This design was run with modified .lib files in place of the original ASAP7 PDK's. Gate delays, capacitances and power were changed (see the excerpt below), so these are not the results of the original ASAP7. The PDK's .lef, .gds and wire RC files are unchanged.

$ cat src/rtl/sifive_scope_frontend_resp_capture.sv
// Trigger-and-capture circular buffer that passively records frontend response beats.
// Optional per-entry 16-bit cycle timestamp: define SIFIVE_SCOPE_FRONTEND_TIMESTAMP_EN.
`timescale 1ns/1ps
module sifive_scope_frontend_resp_capture #(
  parameter int PC_W        = 32,
  parameter int FETCH_BYTES = 4,
  parameter int DEPTH       = 16,
  parameter int POST_TRIG   = 4
) (
  input  logic                       clock,
  input  logic                       reset_n,
  input  logic                       arm,
  input  logic                       trig_xcpt_en,
  input  logic                       trig_pc_en,
  input  logic [PC_W-1:0]            trig_pc,
  input  logic                       mon_valid,
  input  logic                       mon_ready,
  input  logic [PC_W-1:0]            mon_pc,
  input  logic [8*FETCH_BYTES-1:0]   mon_data,
  input  logic [FETCH_BYTES/2-1:0]   mon_mask,
  input  logic                       mon_xcpt_pf,
  input  logic                       mon_xcpt_ae,
  output logic                       rd_valid,
  input  logic                       rd_ready,
  output logic [PC_W-1:0]            rd_pc,
  output logic [8*FETCH_BYTES-1:0]   rd_data,
  output logic [FETCH_BYTES/2-1:0]   rd_mask,
  output logic                       rd_xcpt_pf,
  output logic                       rd_xcpt_ae,
`ifdef SIFIVE_SCOPE_FRONTEND_TIMESTAMP_EN
  output logic [15:0]                rd_timestamp,
`endif
  output logic                       armed,
  output logic                       triggered,
  output logic                       frozen,
  output logic [$clog2(DEPTH):0]     count
);

  localparam int AW     = $clog2(DEPTH);
  localparam int CW     = AW + 1;
  localparam int DATA_W = 8 * FETCH_BYTES;
  localparam int MASK_W = FETCH_BYTES / 2;
  localparam int EW     = 2 + MASK_W + DATA_W + PC_W;

  typedef enum logic [1:0] {S_IDLE, S_ARMED, S_POST, S_FROZEN} state_t;

  state_t          state_reg, state_next;
  logic [AW-1:0]   wptr_reg, wptr_next;
  logic [CW-1:0]   count_reg, count_next;
  logic [AW-1:0]   post_reg, post_next;
  logic            armed_reg, triggered_reg, frozen_reg;
  logic            fire, hit, capture, pop;
  logic [AW-1:0]   rd_idx;
  logic [EW-1:0]   entry, rd_entry;
  logic [EW-1:0]   mem_reg [DEPTH];

  assign fire    = mon_valid & mon_ready;
  assign hit     = (trig_xcpt_en & (mon_xcpt_pf | mon_xcpt_ae)) |
                   (trig_pc_en & (mon_pc == trig_pc));
  assign capture = fire & ~arm & ((state_reg == S_ARMED) | (state_reg == S_POST));
  assign pop     = rd_valid & rd_ready & ~arm;
  assign entry   = {mon_xcpt_ae, mon_xcpt_pf, mon_mask, mon_data, mon_pc};

  always_comb begin
    state_next = state_reg;
    wptr_next  = wptr_reg;
    count_next = count_reg;
    post_next  = post_reg;
    if (arm) begin
      state_next = S_ARMED;
      wptr_next  = '0;
      count_next = '0;
      post_next  = '0;
    end else begin
      if (capture) begin
        wptr_next  = wptr_reg + AW'(1);
        count_next = (count_reg == CW'(DEPTH)) ? count_reg : count_reg + CW'(1);
      end
      case (state_reg)
        S_ARMED: begin
          if (fire && hit) begin
            post_next  = AW'(POST_TRIG);
            state_next = (POST_TRIG == 0) ? S_FROZEN : S_POST;
          end
        end
        // Hits are ignored here: the post window never re-extends.
        S_POST: begin
          if (fire) begin
            post_next = post_reg - AW'(1);
            if (post_reg == AW'(1)) state_next = S_FROZEN;
          end
        end
        S_FROZEN: begin
          if (pop) count_next = count_reg - CW'(1);
        end
        default: ;
      endcase
    end
  end

  always_ff @(posedge clock or negedge reset_n) begin
    if (!reset_n) begin
      state_reg     <= S_IDLE;
      wptr_reg      <= '0;
      count_reg     <= '0;
      post_reg      <= '0;
      armed_reg     <= 1'b0;
      triggered_reg <= 1'b0;
      frozen_reg    <= 1'b0;
    end else begin
      state_reg     <= state_next;
      wptr_reg      <= wptr_next;
      count_reg     <= count_next;
      post_reg      <= post_next;
      armed_reg     <= (state_next == S_ARMED) || (state_next == S_POST);
      triggered_reg <= (state_next == S_POST) || (state_next == S_FROZEN);
      frozen_reg    <= (state_next == S_FROZEN);
    end
  end

  // Storage has no reset so it can map onto distributed/block RAM.
  always_ff @(posedge clock) begin
    if (capture) mem_reg[wptr_reg] <= entry;
  end

  // Oldest entry sits count places behind the write pointer.
  assign rd_idx   = wptr_reg - count_reg[AW-1:0];
  assign rd_entry = mem_reg[rd_idx];
  assign rd_valid = frozen_reg & (count_reg != '0);
  assign {rd_xcpt_ae, rd_xcpt_pf, rd_mask, rd_data, rd_pc} = rd_valid ? rd_entry : '0;

`ifdef SIFIVE_SCOPE_FRONTEND_TIMESTAMP_EN
  logic [15:0] ts_reg;
  logic [15:0] ts_mem_reg [DEPTH];

  always_ff @(posedge clock or negedge reset_n) begin
    if (!reset_n) ts_reg <= '0;
    else          ts_reg <= ts_reg + 16'd1;
  end

  always_ff @(posedge clock) begin
    if (capture) ts_mem_reg[wptr_reg] <= ts_reg;
  end

  assign rd_timestamp = rd_valid ? ts_mem_reg[rd_idx] : '0;
`endif

  assign armed     = armed_reg;
  assign triggered = triggered_reg;
  assign frozen    = frozen_reg;
  assign count     = count_reg;

endmodule

$ cat config.mk
export PLATFORM = asap7
export DESIGN_NAME = sifive_scope_frontend_resp_capture
export DESIGN_NICKNAME = d
export VERILOG_FILES = /design/src/rtl/sifive_scope_frontend_resp_capture.sv
export SDC_FILE = /design/constraint.sdc
export NUM_CORES = 1
export LEC_CHECK = 0
export ABC_AREA = 1
export BUFFER_PORTS_ARGS = -buffer_cell BUFx2_ASAP7_75t_R
export CORE_AREA = 1.5 1.5 37.1 37.3
export CORNER = TC
export DETAILED_ROUTE_END_ITERATION = 7
export DIE_AREA = 0 0 38.6 38.8
export PLACE_DENSITY = 0.88
export SLEW_MARGIN = 40
export SYNTH_ARGS = -nofsm -noshare
export SYNTH_HDL_FRONTEND = slang
export SYNTH_SLANG_ARGS = --single-unit
export TC_NLDM_LIB_FILES = /design/modified/asap7sc7p5t_AO_RVT_TT_nldm_211120.lib /design/modified/asap7sc7p5t_INVBUF_RVT_TT_nldm_220122.lib /design/modified/asap7sc7p5t_OA_RVT_TT_nldm_211120.lib /design/modified/asap7sc7p5t_SIMPLE_RVT_TT_nldm_211120.lib /design/modified/asap7sc7p5t_SEQ_RVT_TT_nldm_220123.lib
$ cat constraint.sdc
# times in ps, capacitances in fF
create_clock -name clock -period 510 [get_ports clock]
set_clock_uncertainty 5 [all_clocks]
set_input_delay 102 -clock clock [delete_from_list [all_inputs] [get_ports clock]]
set_output_delay 102 -clock clock [all_outputs]
set_load 3 [all_outputs]
$ cat asap7_excerpts/config.mk
# From asap7/config.mk (excerpt)
# The design's config.mk overrides what is set with ?=.
export DONT_USE_CELLS          = *x1p*_ASAP7* *xp*_ASAP7*
export DONT_USE_CELLS          += SDF* ICG*
export MIN_ROUTING_LAYER       ?= M2
export MIN_CLK_ROUTING_LAYER   ?= M4
export MAX_ROUTING_LAYER       ?= M7
$ cat asap7_excerpts/tech.lef
# From asap7/lef/asap7_tech_1x_201209.lef (excerpt)
LAYER M1
  TYPE ROUTING ;
  DIRECTION VERTICAL ;
  PITCH 0.036 ;
  WIDTH 0.018 ;
END M1
LAYER M2
  TYPE ROUTING ;
  DIRECTION HORIZONTAL ;
  WIDTH 0.018 ;
  PITCH 0.045 0.036 ;
END M2
LAYER M3
  TYPE ROUTING ;
  DIRECTION VERTICAL ;
  PITCH 0.036 ;
  WIDTH 0.018 ;
END M3
LAYER M4
  TYPE ROUTING ;
  DIRECTION HORIZONTAL ;
  PITCH 0.048 ;
  WIDTH 0.024 ;
END M4
LAYER M5
  TYPE ROUTING ;
  DIRECTION VERTICAL ;
  PITCH 0.048 ;
  WIDTH 0.024 ;
END M5
LAYER M6
  TYPE ROUTING ;
  DIRECTION HORIZONTAL ;
  PITCH 0.064 ;
  WIDTH 0.032 ;
END M6
LAYER M7
  TYPE ROUTING ;
  DIRECTION VERTICAL ;
  PITCH 0.064 ;
  WIDTH 0.032 ;
  TYPE ROUTING ;
  DIRECTION VERTICAL ;
END M7
# From asap7/lef/asap7sc7p5t_28_R_1x_220121a.lef (excerpt)
SITE asap7sc7p5t
  CLASS CORE ;
  SIZE 0.054 BY 0.270 ;
END asap7sc7p5t
$ cat asap7_excerpts/setRC.tcl
# From asap7/setRC.tcl (excerpt)
# Resistance in kohm and capacitance in fF, per um of wire. Final timing uses extracted values instead.
set_layer_rc -layer M2 -resistance 4.62311E-02 -capacitance 1.84542E-01
set_layer_rc -layer M3 -resistance 3.63251E-02 -capacitance 1.53955E-01
set_layer_rc -layer M4 -resistance 2.03083E-02 -capacitance 1.89434E-01
set_layer_rc -layer M5 -resistance 1.93005E-02 -capacitance 1.71593E-01
set_layer_rc -layer M6 -resistance 1.18619E-02 -capacitance 1.76146E-01
set_layer_rc -layer M7 -resistance 1.25311E-02 -capacitance 1.47030E-01
set_wire_rc -signal -resistance 3.23151E-02 -capacitance 1.73323E-01
set_wire_rc -clock -resistance 5.13971E-02 -capacitance 1.44549E-01
$ cat asap7_excerpts/modified/cells.lib
/* modified .lib: these are not the original PDK's values */
/* Excerpt of the modified library that the flow read. It holds, for a selection of cell families,
   the type with the most total area after synthesis of the first run. It also covers part of the
   worst setup path after synthesis of the first run. Some of that path's arcs have their delay
   table, with only the index points near the path's slews and loads. Of an arc's conditions, only
   those that set its delay on the path are kept. Further tables are examples, with their first few
   index points only. Units and nominal conditions, the same in each file, are given once.
   Everything else is left out. */
/* /design/modified/asap7sc7p5t_AO_RVT_TT_nldm_211120.lib (modified) */
library (asap7sc7p5t_AO_RVT_TT_nldm_211120) {
  delay_model : table_lookup;
  capacitive_load_unit (1,ff);
  leakage_power_unit : "1pW";
  time_unit : "1ps";
  voltage_unit : "1V";
  nom_voltage : 0.7;
  lu_table_template (delay_template_7x7_x1) {
    variable_1 : input_net_transition;
    variable_2 : total_output_net_capacitance;
  }
  power_lut_template (power_template_7x7_x1) {
    variable_1 : input_transition_time;
    variable_2 : total_output_net_capacitance;
  }
  cell (AO21x1_ASAP7_75t_R) {
    area : 0.08748;
    leakage_power () {
      value : 183.213;
    }
    pin (Y) {
      direction : output;
      function : "(A1 * A2) + (B)";
      max_capacitance : 46.08;
      internal_power () {
        related_pin : "B";
        when : "(!A1 * !A2)";
        rise_power (power_template_7x7_x1) {
          index_1 ("5, 10, 20");
          index_2 ("0.72, 1.44, 2.88");
          values ( \
            "0.0929862, 0.0967159, 0.0997694", \
            "0.089159, 0.092678, 0.0958438", \
            "0.0854091, 0.0883749, 0.0923698" \
          );
        }
      }
    }
    pin (A1) {
      direction : input;
      capacitance : 0.500422;
      rise_capacitance : 0.500422;
      fall_capacitance : 0.492731;
    }
    pin (A2) {
      direction : input;
      capacitance : 0.513018;
      rise_capacitance : 0.513018;
      fall_capacitance : 0.512649;
    }
    pin (B) {
      direction : input;
      capacitance : 0.513663;
      rise_capacitance : 0.508059;
      fall_capacitance : 0.513663;
    }
  }
  cell (AOI21x1_ASAP7_75t_R) {
    area : 0.11664;
    pin (Y) {
      direction : output;
      function : "(!A1 * !B) + (!A2 * !B)";
      max_capacitance : 23.04;
      timing () {
        related_pin : "A1";
        timing_sense : negative_unate;
        timing_type : combinational;
        cell_rise (delay_template_7x7_x1) {
          index_1 ("5, 10, 20, 40");
          index_2 ("1.44, 2.88, 5.76");
          values ( \
            "13.0987, 18.9692, 30.5199", \
            "14.3949, 20.3244, 31.9322", \
            "16.9846, 22.9251, 34.6441", \
            "20.8026, 27.878, 39.9202" \
          );
        }
      }
    }
    pin (A1) {
      direction : input;
      capacitance : 1.00127;
      rise_capacitance : 0.988947;
      fall_capacitance : 1.00127;
    }
    pin (A2) {
      direction : input;
      capacitance : 0.86696;
      rise_capacitance : 0.86696;
      fall_capacitance : 0.866219;
    }
    pin (B) {
      direction : input;
      capacitance : 1.02093;
      rise_capacitance : 1.02093;
      fall_capacitance : 1.01916;
    }
  }
}
/* /design/modified/asap7sc7p5t_INVBUF_RVT_TT_nldm_220122.lib (modified) */
library (asap7sc7p5t_INVBUF_RVT_TT_nldm_211120) {
  lu_table_template (delay_template_7x7_x1) {
    variable_1 : input_net_transition;
    variable_2 : total_output_net_capacitance;
  }
  cell (BUFx2_ASAP7_75t_R) {
    area : 0.0729;
    leakage_power () {
      value : 210.096;
    }
    pin (Y) {
      direction : output;
      function : "A";
      max_capacitance : 92.16;
    }
    pin (A) {
      direction : input;
      capacitance : 0.523593;
      rise_capacitance : 0.523593;
      fall_capacitance : 0.523545;
    }
  }
  cell (BUFx3_ASAP7_75t_R) {
    area : 0.08748;
    pin (Y) {
      direction : output;
      function : "A";
      max_capacitance : 92.16;
      timing () {
        related_pin : "A";
        timing_sense : positive_unate;
        timing_type : combinational;
        cell_fall (delay_template_7x7_x1) {
          index_1 ("10, 20");
          index_2 ("2.88, 5.76, 11.52, 23.04");
          values ( \
            "14.8078, 17.513, 22.3173, 31.4594", \
            "17.4502, 20.1404, 24.8228, 33.9565" \
          );
        }
      }
    }
    pin (A) {
      direction : input;
      capacitance : 0.616998;
      rise_capacitance : 0.616998;
      fall_capacitance : 0.616975;
    }
  }
  cell (INVx1_ASAP7_75t_R) {
    area : 0.04374;
    leakage_power () {
      value : 46.5545;
    }
    pin (Y) {
      direction : output;
      function : "!A";
      max_capacitance : 46.08;
      timing () {
        related_pin : "A";
        timing_sense : negative_unate;
        timing_type : combinational;
        cell_rise (delay_template_7x7_x1) {
          index_1 ("10, 20, 40, 80, 160");
          index_2 ("0.72, 1.44, 2.88, 5.76");
          values ( \
            "9.83028, 13.126, 19.5636, 32.4739", \
            "13.1003, 17.2535, 23.916, 36.677", \
            "17.7296, 23.3894, 31.9068, 45.1569", \
            "23.8247, 31.7793, 43.777, 61.3811", \
            "32.2787, 43.2843, 59.9589, 84.491" \
          );
        }
      }
    }
    pin (A) {
      direction : input;
      capacitance : 0.762511;
      rise_capacitance : 0.762511;
      fall_capacitance : 0.762166;
    }
  }
}
/* /design/modified/asap7sc7p5t_OA_RVT_TT_nldm_211120.lib (modified) */
library (asap7sc7p5t_OA_RVT_TT_nldm_211120) {
  lu_table_template (delay_template_7x7_x1) {
    variable_1 : input_net_transition;
    variable_2 : total_output_net_capacitance;
  }
  power_lut_template (power_template_7x7_x1) {
    variable_1 : input_transition_time;
    variable_2 : total_output_net_capacitance;
  }
  cell (OA21x2_ASAP7_75t_R) {
    area : 0.10206;
    leakage_power () {
      value : 158.262;
    }
    pin (Y) {
      direction : output;
      function : "(A1 * B) + (A2 * B)";
      max_capacitance : 92.16;
      internal_power () {
        related_pin : "B";
        when : "(!A1 * A2)";
        rise_power (power_template_7x7_x1) {
          index_1 ("5, 10");
          index_2 ("1.44, 2.88");
          values ( \
            "0.154469, 0.161933", \
            "0.151176, 0.158415" \
          );
        }
      }
    }
    pin (A1) {
      direction : input;
      capacitance : 0.626793;
      rise_capacitance : 0.618274;
      fall_capacitance : 0.626793;
    }
    pin (A2) {
      direction : input;
      capacitance : 0.660927;
      rise_capacitance : 0.659834;
      fall_capacitance : 0.660927;
    }
    pin (B) {
      direction : input;
      capacitance : 0.647099;
      rise_capacitance : 0.647099;
      fall_capacitance : 0.638575;
    }
  }
  cell (OAI21x1_ASAP7_75t_R) {
    area : 0.11664;
    pin (Y) {
      direction : output;
      function : "(!A1 * !A2) + (!B)";
      max_capacitance : 46.08;
      timing () {
        related_pin : "A2";
        timing_sense : negative_unate;
        timing_type : combinational;
        cell_fall (delay_template_7x7_x1) {
          index_1 ("10, 20, 40");
          index_2 ("0.72, 1.44");
          values ( \
            "10.889, 13.3969", \
            "13.2317, 16.0627", \
            "16.7339, 20.1537" \
          );
        }
      }
    }
    pin (A1) {
      direction : input;
      capacitance : 1.25701;
      rise_capacitance : 1.25701;
      fall_capacitance : 1.23967;
    }
    pin (A2) {
      direction : input;
      capacitance : 1.07632;
      rise_capacitance : 1.07632;
      fall_capacitance : 1.07624;
    }
    pin (B) {
      direction : input;
      capacitance : 1.41328;
      rise_capacitance : 1.41086;
      fall_capacitance : 1.41328;
    }
  }
}
/* /design/modified/asap7sc7p5t_SIMPLE_RVT_TT_nldm_211120.lib (modified) */
library (asap7sc7p5t_SIMPLE_RVT_TT_nldm_211120) {
  lu_table_template (delay_template_7x7_x1) {
    variable_1 : input_net_transition;
    variable_2 : total_output_net_capacitance;
  }
  cell (AND3x1_ASAP7_75t_R) {
    area : 0.08748;
    leakage_power () {
      value : 116.882;
    }
    pin (Y) {
      direction : output;
      function : "(A * B * C)";
      max_capacitance : 46.08;
      timing () {
        related_pin : "A";
        timing_sense : positive_unate;
        timing_type : combinational;
        cell_rise (delay_template_7x7_x1) {
          index_1 ("5, 10");
          index_2 ("0.72, 1.44, 2.88");
          values ( \
            "17.5226, 20.5485, 25.7234", \
            "18.5592, 21.623, 26.7384" \
          );
        }
      }
    }
    pin (A) {
      direction : input;
      capacitance : 0.631038;
      rise_capacitance : 0.630339;
      fall_capacitance : 0.631038;
    }
    pin (B) {
      direction : input;
      capacitance : 0.591726;
      rise_capacitance : 0.591726;
      fall_capacitance : 0.578978;
    }
    pin (C) {
      direction : input;
      capacitance : 0.59095;
      rise_capacitance : 0.59095;
      fall_capacitance : 0.577026;
    }
  }
  cell (FAx1_ASAP7_75t_R) {
    area : 0.20412;
    leakage_power () {
      value : 244.017;
    }
    pin (CON) {
      direction : output;
      function : "(!A * !B) + (!A * !CI) + (!B * !CI)";
      max_capacitance : 46.08;
    }
    pin (SN) {
      direction : output;
      function : "(A * B * !CI) + (A * !B * CI) + (!A * B * CI) + (!A * !B * !CI)";
      max_capacitance : 46.08;
      timing () {
        related_pin : "CI";
        timing_sense : positive_unate;
        timing_type : combinational;
        when : "(!A * B)";
        cell_fall (delay_template_7x7_x1) {
          index_1 ("5, 10, 20");
          index_2 ("1.44, 2.88");
          values ( \
            "44.4364, 68.2266", \
            "45.5998, 69.5231", \
            "48.1342, 72.3792" \
          );
        }
      }
    }
    pin (A) {
      direction : input;
      capacitance : 1.77215;
      rise_capacitance : 1.76859;
      fall_capacitance : 1.77215;
    }
    pin (B) {
      direction : input;
      capacitance : 1.93681;
      rise_capacitance : 1.93598;
      fall_capacitance : 1.93681;
    }
    pin (CI) {
      direction : input;
      capacitance : 1.44963;
      rise_capacitance : 1.44753;
      fall_capacitance : 1.44963;
    }
  }
  cell (NAND2x1_ASAP7_75t_R) {
    area : 0.08748;
    leakage_power () {
      value : 76.6378;
    }
    pin (Y) {
      direction : output;
      function : "(!A) + (!B)";
      max_capacitance : 46.08;
      timing () {
        related_pin : "B";
        timing_sense : negative_unate;
        timing_type : combinational;
        cell_fall (delay_template_7x7_x1) {
          index_1 ("40, 80");
          index_2 ("1.44, 2.88");
          values ( \
            "13.5194, 18.5337", \
            "17.1103, 24.0163" \
          );
        }
      }
    }
    pin (A) {
      direction : input;
      capacitance : 1.17832;
      rise_capacitance : 1.17832;
      fall_capacitance : 1.13523;
    }
    pin (B) {
      direction : input;
      capacitance : 1.17849;
      rise_capacitance : 1.17672;
      fall_capacitance : 1.17849;
    }
  }
  cell (NOR2x1_ASAP7_75t_R) {
    area : 0.08748;
    leakage_power () {
      value : 123.915;
    }
    pin (Y) {
      direction : output;
      function : "(!A * !B)";
      max_capacitance : 46.08;
      timing () {
        related_pin : "A";
        timing_sense : negative_unate;
        timing_type : combinational;
        cell_rise (delay_template_7x7_x1) {
          index_1 ("5, 10");
          index_2 ("0.72, 1.44");
          values ( \
            "7.69181, 10.017", \
            "8.93795, 11.2815" \
          );
        }
      }
    }
    pin (A) {
      direction : input;
      capacitance : 1.28174;
      rise_capacitance : 1.23359;
      fall_capacitance : 1.28174;
    }
    pin (B) {
      direction : input;
      capacitance : 1.30199;
      rise_capacitance : 1.30199;
      fall_capacitance : 1.29883;
    }
  }
  cell (OR3x1_ASAP7_75t_R) {
    area : 0.08748;
    leakage_power () {
      value : 103.726;
    }
    pin (Y) {
      direction : output;
      function : "(A) + (B) + (C)";
      max_capacitance : 46.08;
      timing () {
        related_pin : "A";
        timing_sense : positive_unate;
        timing_type : combinational;
        cell_rise (delay_template_7x7_x1) {
          index_1 ("5, 10");
          index_2 ("0.72, 1.44");
          values ( \
            "16.3648, 20.1289", \
            "18.4259, 22.1829" \
          );
        }
      }
    }
    pin (A) {
      direction : input;
      capacitance : 0.739386;
      rise_capacitance : 0.739386;
      fall_capacitance : 0.736765;
    }
    pin (B) {
      direction : input;
      capacitance : 0.691328;
      rise_capacitance : 0.677179;
      fall_capacitance : 0.691328;
    }
    pin (C) {
      direction : input;
      capacitance : 0.691685;
      rise_capacitance : 0.676216;
      fall_capacitance : 0.691685;
    }
  }
  cell (TIEHIx1_ASAP7_75t_R) {
    area : 0.04374;
    leakage_power () {
      value : 0.710235;
    }
    pin (H) {
      direction : output;
      function : "1";
    }
  }
  cell (XOR2x2_ASAP7_75t_R) {
    area : 0.16038;
    leakage_power () {
      value : 181.864;
    }
    pin (Y) {
      direction : output;
      function : "(A * !B) + (!A * B)";
      max_capacitance : 92.16;
      timing () {
        related_pin : "A";
        timing_sense : positive_unate;
        timing_type : combinational;
        when : "!B";
        cell_rise (delay_template_7x7_x1) {
          index_1 ("5, 10");
          index_2 ("1.44, 2.88");
          values ( \
            "17.9179, 20.9567", \
            "18.8562, 21.893" \
          );
        }
      }
    }
    pin (A) {
      direction : input;
      capacitance : 0.874795;
      rise_capacitance : 0.79719;
      fall_capacitance : 0.874795;
    }
    pin (B) {
      direction : input;
      capacitance : 0.923429;
      rise_capacitance : 0.923429;
      fall_capacitance : 0.91612;
    }
  }
}
/* /design/modified/asap7sc7p5t_SEQ_RVT_TT_nldm_220123.lib (modified) */
library (asap7sc7p5t_SEQ_RVT_TT_nldm_220123) {
  lu_table_template (delay_template_7x7) {
    variable_1 : input_net_transition;
    variable_2 : total_output_net_capacitance;
  }
  power_lut_template (passive_power_template_7x1) {
    variable_1 : input_transition_time;
  }
  cell (DFFASRHQNx1_ASAP7_75t_R) {
    area : 0.37908;
    pin (QN) {
      direction : output;
      function : "IQN";
      max_capacitance : 46.08;
      timing () {
        related_pin : "CLK";
        timing_sense : non_unate;
        timing_type : rising_edge;
        cell_fall (delay_template_7x7) {
          index_1 ("5, 10");
          index_2 ("0.72, 1.44");
          values ( \
            "38.1909, 42.4371", \
            "39.4403, 43.6963" \
          );
        }
      }
    }
    pin (CLK) {
      direction : input;
      capacitance : 0.41198;
      rise_capacitance : 0.41198;
      fall_capacitance : 0.410375;
    }
    pin (D) {
      direction : input;
      capacitance : 0.499894;
      rise_capacitance : 0.499894;
      fall_capacitance : 0.497292;
    }
    pin (RESETN) {
      direction : input;
      capacitance : 0.658413;
      rise_capacitance : 0.658413;
      fall_capacitance : 0.656218;
    }
    pin (SETN) {
      direction : input;
      capacitance : 0.960711;
      rise_capacitance : 0.958744;
      fall_capacitance : 0.960711;
    }
    ff (IQN,IQNN) {
      clear : "!SETN";
      clocked_on : "CLK";
      next_state : "!D";
      preset : "!RESETN";
    }
  }
  cell (DFFHQNx1_ASAP7_75t_R) {
    area : 0.2916;
    leakage_power () {
      value : 188.384;
    }
    pin (QN) {
      direction : output;
      function : "IQN";
      max_capacitance : 46.08;
    }
    pin (CLK) {
      direction : input;
      capacitance : 0.422515;
      rise_capacitance : 0.422276;
      fall_capacitance : 0.422515;
      internal_power () {
        when : "(!D * !QN)";
        fall_power (passive_power_template_7x1) {
          index_1 ("5, 10, 20");
          values ( \
            "0.344302, 0.342243, 0.338704" \
          );
        }
      }
    }
    pin (D) {
      direction : input;
      capacitance : 0.497352;
      rise_capacitance : 0.497352;
      fall_capacitance : 0.494578;
    }
    ff (IQN,IQNN) {
      clocked_on : "CLK";
      next_state : "!D";
    }
  }
}
# results with the modified .lib
* Cells and area after synthesis of the first run, for the excerpt's cell types *
instances and area
  library cell      number  total area (um^2)
  DFFHQNx1          1088    317.261
  OA21x2            988     100.835
  AO21x1            1148    100.427
  AND3x1            630     55.112
  NAND2x1           606     53.013
  BUFx2             523     38.127
  INVx1             638     27.906
  OAI21x1           108     12.597
  NOR2x1            122     10.673
  AOI21x1           70      8.165
  BUFx3             81      7.086
  DFFASRHQNx1       17      6.444
  XOR2x2            22      3.528
  FAx1              2       0.408
  OR3x1             3       0.262
  TIEHIx1           1       0.044
  other types (19)  245     35.517
  total             6292    777.406

* Slew, load and delay along the worst setup path after synthesis of the first run *
No wires, ideal clock.

launch
  path type = reg2out
  clock arrival at the launching flip-flop = 0.0 ps

arcs
  library cell  timing arc  edge in and out  input transition (ps)  fanout  output load (fF)  cell delay (ps)  arrival at the output (ps)
  DFFASRHQNx1   CLK to QN   rise to fall     0.0                    1       0.62              36.3             36.3
  BUFx3         A to Y      fall to fall     14.8                   8       6.46              19.4             55.7
  INVx1         A to Y      fall to rise     13.7                   3       4.77              29.6             85.3
  NAND2x1       B to Y      rise to fall     49.9                   1       1.45              14.4             99.7
  FAx1          CI to SN    fall to fall     17.2                   3       1.81              53.6             153.4
  INVx1         A to Y      fall to rise     41.4                   2       1.05              20.6             173.9
  BUFx2         A to Y      rise to rise     23.2                   10      5.24              22.6             196.5
  BUFx2         A to Y      rise to rise     19.3                   10      6.47              23.6             220.0
  OA21x2        B to Y      rise to rise     23.1                   1       0.65              28.4             248.4
  OA21x2        B to Y      rise to rise     10.8                   1       1.08              26.4             274.8
  OAI21x1       A2 to Y     rise to fall     12.8                   1       0.49              10.7             285.5
  AO21x1        A1 to Y     fall to fall     17.0                   1       1.00              25.4             310.9
  AOI21x1       A1 to Y     fall to rise     12.1                   1       3.00              21.4             332.3

at the end point
  data arrival time = 332.3 ps
  data required time = 403.0 ps
  slack = 70.7 ps

# results with the modified .lib
==> results.cfg, run 1 <==
[timing]
slew_violations = 0
timing.slew.headroom = 0.438
max_freq_mhz = 1870
hold_ws_ps = 21.0
setup_violations = 68
period_minus_slack_ps = 536
finalHoldViolCount = 0
finalCritPeriodShare = 1.05
worst_pin_slew_ps = 180
setup_slack_ps = -25.8
rsz0062_at_grt = true

[power]
p_switching_mw = 1.55
ir_drop_mv = 3.62
power.leakage_nw = 930
p_int_mw = 2.88
p_per_area_nw_per_um2 = 5470
combPwrFrac = 0.256
pwr-share-clk = 0.355
total_power_mw = 4.43
pwr-share-seq = 0.389
switching_share = 0.350

[yosys]
mappedNetlistArea_um2 = 777
yosysTopAreaCell = DFFHQNx1
ys_ff_latch = 1105
syn_inst = 6292
synth_top_area_share = 0.408
synth_area_per_cell_um2 = 0.124
synth_ff_type = DFFHQNx1
ys_top_cells_by_count = AO21x1, DFFHQNx1, OA21x2
yosysWarnings = 1
yosysSeqAreaShare = 0.416
synth_cell_types = 35
yosys-top-cells-area = DFFHQNx1, OA21x2, AO21x1, AND3x1, NAND2x1
async_flop_share = 0.0154
yosysMostFrequentCell = AO21x1

[critical_path]
arrival_ps = 429
crit_required_ps = 403
cp_max_fo = 7
critPathLaunchType = flop
end_kind = primary output
critPathKind = reg -> out

[clock_tree]
cts_buffer_depth = 3
root_buffer = BUFx8
path_clk_slew_ps = 13
htree_levels = 2
cts_made_buffers = 56
clkLatencyLatePin_ps = 83
cts_hold_buf = 0
cts_tree = done
clkSinkCount = 1105

[grt]
grt_pass1_vias = 50276
overflow = 0
grt_max_degree = 114
grt_pass1_wl_mm = 28.0
grt_usage = 0.145

[final_layout]
drive_gt1_frac = 0.256
syn_to_final_growth_pct = 4.17
fillers = 5923
nNetsFinal = 6256
design_area_um2 = 810
num_antenna_cells = 0
largest_reg_flops = 1088
final_core_util = 0.639

[floorplanning]
num_io_pins = 185
dieArea_um2 = 1500
initial_utilization = 0.613
die_h_um = 38.8
rows = 132
die_w_um = 38.6
design.core.area_um2 = 1270

[drt]
wl_m4_mm = 3.46
wl_mm = 19.0
ant_nets = 0
m2Wirelength_mm = 5.90
first_pass_iters = 6
topRoutingLayerUsed = M7
post_drt_wl_per_cell_um = 2.91
drt_iter0_markers = 1396
wl_m3_mm = 9.15
via_per_inst = 8.78
drc_errors = 0
vias = 57249

[place]
placed_cell_area_um2 = 771
place_ws_ps = 17.8
hpwlAfterDp_mm = 10.6
gp_congestion = 0.566
port_buffers = 184

[outcome]
status = finished, violations left
violations = negative setup slack

[run]
max_cap_violations = 0

[worst_hold_path]
min_path_type = in -> async
## cell families (layout without fill, tap and decap cells)
family / count (synthesis) / after routing / share of synthesized area
xor gates and xnor gates: 43 / 43 / 0.00887
and+or+nand+nor: 1438 / 1438 / 0.168
DFF: 1105 / 1105 / 0.416
other: 1 / 17 / 0.0000563
buffers and inverters: 1281 / 1164 / 0.100
AOI/OAI and AO/OA: 2422 / 2422 / 0.306
adders and majority gates: 2 / 2 / 0.000525
## cell type report
class / instances / area (um^2) / share of cell area
clock buffer: 78 / 20.5 / 0.0254
tie: 17 / 0.744 / 0.000918
timing repair buffer: 419 / 48.4 / 0.0597
tap: 331 / 9.65 / 0.0119
sequential: 1105 / 324 / 0.400
clock inverter: 25 / 2.54 / 0.00313
inverter: 641 / 28.5 / 0.0351
multi-input combinational: 3905 / 376 / 0.464
timing repair inverter: 1 / 0.146 / 0.000180
## through the flow
| stage | setup TNS, ps | cells |
|---|---|---|
| 2_1_floorplan | 0 | 6308 |
| 3_3_place_gp | 0 | 6343 |
| 3_5_place_dp | 0 | 6343 |
| 4_1_cts | -1692 | 6489 |
| 5_1_grt | -2155 | 6522 |
| 6_report | -1151 | 6522 |
## power by group through the flow
stage | Clock [mW] | Combinational (mW) | Sequential (mW)
after floorplan | 0 | 0.926 | 1.76
after global placement | 0 | 1.03 | 1.76
after detailed placement | 0 | 1.04 | 1.77
after CTS | 1.56 | 1.09 | 1.73
after global routing | 1.63 | 1.17 | 1.73
final | 1.57 | 1.13 | 1.72
## path summary, 6_finish.rpt
| check | from | endpoint | slack (ps) | cells past startpoint |
|---|---|---|---|---|
| worst max-delay path | count[0]$_DFF_PN0_ | rd_pc[20] | -26 | 15 |
| worst min-delay path | reset_n | state_reg[0]$_DFF_PN0_ | 21 | 1 |
| worst max register to register | state_reg[0]$_DFF_PN0_ | mem_reg[2][21]$_DFFE_PP_ | 106 | 9 |
| worst min register to register | mem_reg[11][67]$_DFFE_PP_ | mem_reg[11][67]$_DFFE_PP_ | 50 | 2 |
| min in group clock | arm | count[4]$_DFF_PN0_ | 38 | 2 |
| max in group asynchronous | reset_n | post_reg[1]$_DFFE_PN0P_ | 460 | 1 |
## metal layers
metal	GRT usage	vias to the layer above
M2	0.347	30636
M3	0.297	5515
M5	0.0241	12
M7	0.000733	-
M4	0.0360	430
M1	-	20654
M6	0	2
## worst max-delay path: stages, from the launching register on
cell and delay [ps]:
DFFASRHQNx1 47, INVx2 15, NAND2x1 10, FAx1 40
BUFx3 19, BUFx12f 13, INVx13 16, BUFx12f 17
BUFx6f 14, BUFx12f 12, OA21x2 25, OA21x2 27
OAI21x1 12, AO21x1 31, AOI21x1 15, BUFx3 17
## cells in the final DEF (no fill, tap or decap), types with 14 or more instances in the layout
master,count
AO21x1,1147
DFFHQNx1,1088
OA21x2,988
INVx1,632
AND3x1,630
NAND2x1,606
BUFx3,159
BUFx2,125
NOR2x1,122
OAI21x1,108
AO221x1,102
BUFx6f,88
AOI21x1,70
NAND3x1,56
BUFx16f,55
BUFx12f,29
XOR2x2,22
XNOR2x2,21
DFFASRHQNx1,17
TIEHIx1,17
BUFx10,15
INVx2,14
BUFx8,14
## repair_timing
action                                  CTS  global route
endpoints found under the setup margin   68            68
setup buffers                            26            26
cloned                                   17            13
resized for setup                       128            85
pin swaps                                78            99
Note: power is estimated with default switching activity, not from simulation.
==> run 2, diff against run 1 <==
--- a/config.mk
+++ b/config.mk
@@ -7,10 +7,10 @@
 export LEC_CHECK = 0
 export ABC_AREA = 1
 export BUFFER_PORTS_ARGS = -buffer_cell BUFx2_ASAP7_75t_R
-export CORE_AREA = 1.5 1.5 37.1 37.3
+export CORE_AREA = 1 1 36.6 36.8
 export CORNER = TC
 export DETAILED_ROUTE_END_ITERATION = 7
-export DIE_AREA = 0 0 38.6 38.8
+export DIE_AREA = 0 0 37.6 37.8
 export PLACE_DENSITY = 0.88
 export SLEW_MARGIN = 40
 export SYNTH_ARGS = -nofsm -noshare
# results with the modified .lib
==> run 2 against run 1 <==
Effect of this change:
- the run still ends with negative setup slack unresolved
- utilization shrank 0.15 points
- cell count shrank 0.20%
- non-clock buffer count shrank 14
- fmax shrank 0.73%
- wire length shrank 1.9%
- die area shrank 5.1%
- first-iteration DRC count grew 18%
- critical path depth shrank 2
- setup slack lost 4.0 ps
- power grew 0.40%
- critical endpoint is now rd_pc[18]
- largest cell class unchanged
==> results.cfg, run 2 (synthesis gave the netlist of run 1 again) <==
[floorplanning]
initial_utilization = 0.614
dieArea_um2 = 1420
num_io_pins = 185
rows = 132
die_w_um = 37.6
design.core.area_um2 = 1270
die_h_um = 37.8

[drt]
m2Wirelength_mm = 5.90
post_drt_wl_per_cell_um = 2.86
drt_iter0_markers = 1649
vias = 56989
wl_m4_mm = 3.32
drc_errors = 0
wl_m3_mm = 9.02
wl_mm = 18.6
first_pass_iters = 6
via_per_inst = 8.76
ant_nets = 0

[final_layout]
layout_common_cells = AO21x1, DFFHQNx1, OA21x2
num_antenna_cells = 0
drive_gt1_frac = 0.254
nNetsFinal = 6241
layout_commonest_cell = AO21x1
syn_to_final_growth_pct = 3.77
largest_reg_flops = 1088
instances_no_fill = 6509

[clock_tree]
path_clk_slew_ps = 12
clkLatencyLatePin_ps = 78
cts_buffer_depth = 3
cts_made_buffers = 56
htree_levels = 2
cts_tree = done
root_buffer = BUFx8
clkSinkCount = 1105

[power]
switching_share = 0.342
combPwrFrac = 0.250
pwr-share-clk = 0.362
ir_drop_mv = 3.31
power.leakage_nw = 916
p_int_mw = 2.93
p_switching_mw = 1.52
p_per_area_nw_per_um2 = 5510
pwr-share-seq = 0.388

[timing]
setup_violations = 66
max_freq_mhz = 1850
worst_pin_slew_ps = 187
timing.slew.headroom = 0.414
rsz0062_at_grt = true
slew_violations = 0
setup_slack_ps = -29.8
finalCritPeriodShare = 1.06
period_minus_slack_ps = 540
finalHoldViolCount = 0

[run]
max_cap_violations = 0

[place]
hpwlAfterDp_mm = 10.5
gp_congestion = 0.580
numPlacedInstances = 6362
place_ws_ps = 39.9
port_buffers = 184

[critical_path]
crit_required_ps = 403
crit_path_max_incr_delay_ps = 47
crit_family = compound AO/OA/AOI/OAI gates
critPathLaunchType = flop
path_cells = INVx2, NAND2x1, FAx1, BUFx3, INVx4, BUFx16f, BUFx12f, OA21x2, OA21x2, OAI21x1, AO21x1, AOI21x1, BUFx3
r2r_end = mem_reg[6][50]$_DFFE_PP_
reg2reg_slack_ps = 121
end_kind = primary output
r2r-start = state_reg[0]$_DFF_PN0_
path_buf_inv = 6
ff2ff_path_depth = 10
cp_max_fo = 20
cpMaxStageDelayCell = DFFASRHQNx1
critPathKind = reg -> out
arrival_ps = 433

[worst_hold_path]
min_path_type = in -> async

[grt]
grt_pass1_vias = 50106
grt_pass1_wl_mm = 27.8
overflow = 0
grt_usage = 0.152
grt_max_degree = 104

[outcome]
status = finished, violations left
violations = negative setup slack
-- run 2: changes by cell type in the layout (fill, tap and decap cells not counted), moves of 3 or more --
cell / change
BUFx4: -3
BUFx6f: -21
BUFx10: +5
INVx13: -3
BUFx3: +5
BUFx2: +14
BUFx12f: -7
INVx2: -7
BUFx8: +6
-- run 2: area by class of cell --
cell class                 count  area [um^2]
clock inverter                13         1.46
fill                        5930          460
inverter                     641         28.3
multi-input combinational   3905          376
tap                          331         9.65
clock buffer                  92         23.0
timing repair buffer         405         44.1
sequential                  1105          324
tie                           17        0.744
-- run 2: power groups by stage --
stage | registers (mW) | logic (mW) | clock network [mW]
floorplan | 1.76 | 0.926 | 0
global placement | 1.76 | 1.04 | 0
detailed placement | 1.77 | 1.05 | 0
CTS | 1.73 | 1.09 | 1.59
global route | 1.73 | 1.15 | 1.66
finish | 1.73 | 1.11 | 1.61
-- run 2: worst max-delay path by stage --
| stage | start | end | slack (ps) | depth (start not counted) |
|---|---|---|---|---|
| floorplan | count[0]$_DFF_PN0_ | rd_pc[19] | 71 | 12 |
| global placement | wptr_reg[1]$_DFFE_PN0P_ | rd_data[8] | 43 | 11 |
| detailed placement | wptr_reg[1]$_DFFE_PN0P_ | rd_pc[16] | 40 | 9 |
| CTS | count[0]$_DFF_PN0_ | rd_data[7] | -24 | 11 |
| global route | count[0]$_DFF_PN0_ | rd_pc[18] | -45 | 13 |
| finish | count[0]$_DFF_PN0_ | rd_pc[18] | -30 | 13 |
-- run 2: timing repair --
action,4_1_cts,5_1_grt
pin swaps,47,48
endpoints found under the setup margin,68,68
hold buffers,0,0
setup buffers,12,10
resized for setup,111,41
gates cloned,16,4
-- run 2: routing by layer --
metal	vias up	global-route usage	part of all wire
M2	30730	0.367	0.32
M5	8	0.0210	0.021
M6	4	0	0.00021
M7	-	0	0
M4	362	0.0404	0.18
M3	5259	0.312	0.48
M1	20626	-	-
-- run 2: metrics by stage --
| step | total power [mW] | util | cell area (um^2) | hold WS, ps | setup TNS (ps) |
|---|---|---|---|---|---|
| 6_report | 4.45 | 0.637 | 807 | 24.6 | -917 |
| 5_1_grt | 4.54 | 0.637 | 807 | 17.8 | -1972 |
| 4_1_cts | 4.41 | 0.635 | 804 | 17.0 | -1175 |
| 3_5_place_dp | 2.81 | 0.610 | 772 | 49.1 | 0 |
| 3_3_place_gp | 2.80 | 0.610 | 772 | 49.1 | 0 |
| 2_1_floorplan | 2.69 | - | 778 | 48.3 | 0 |
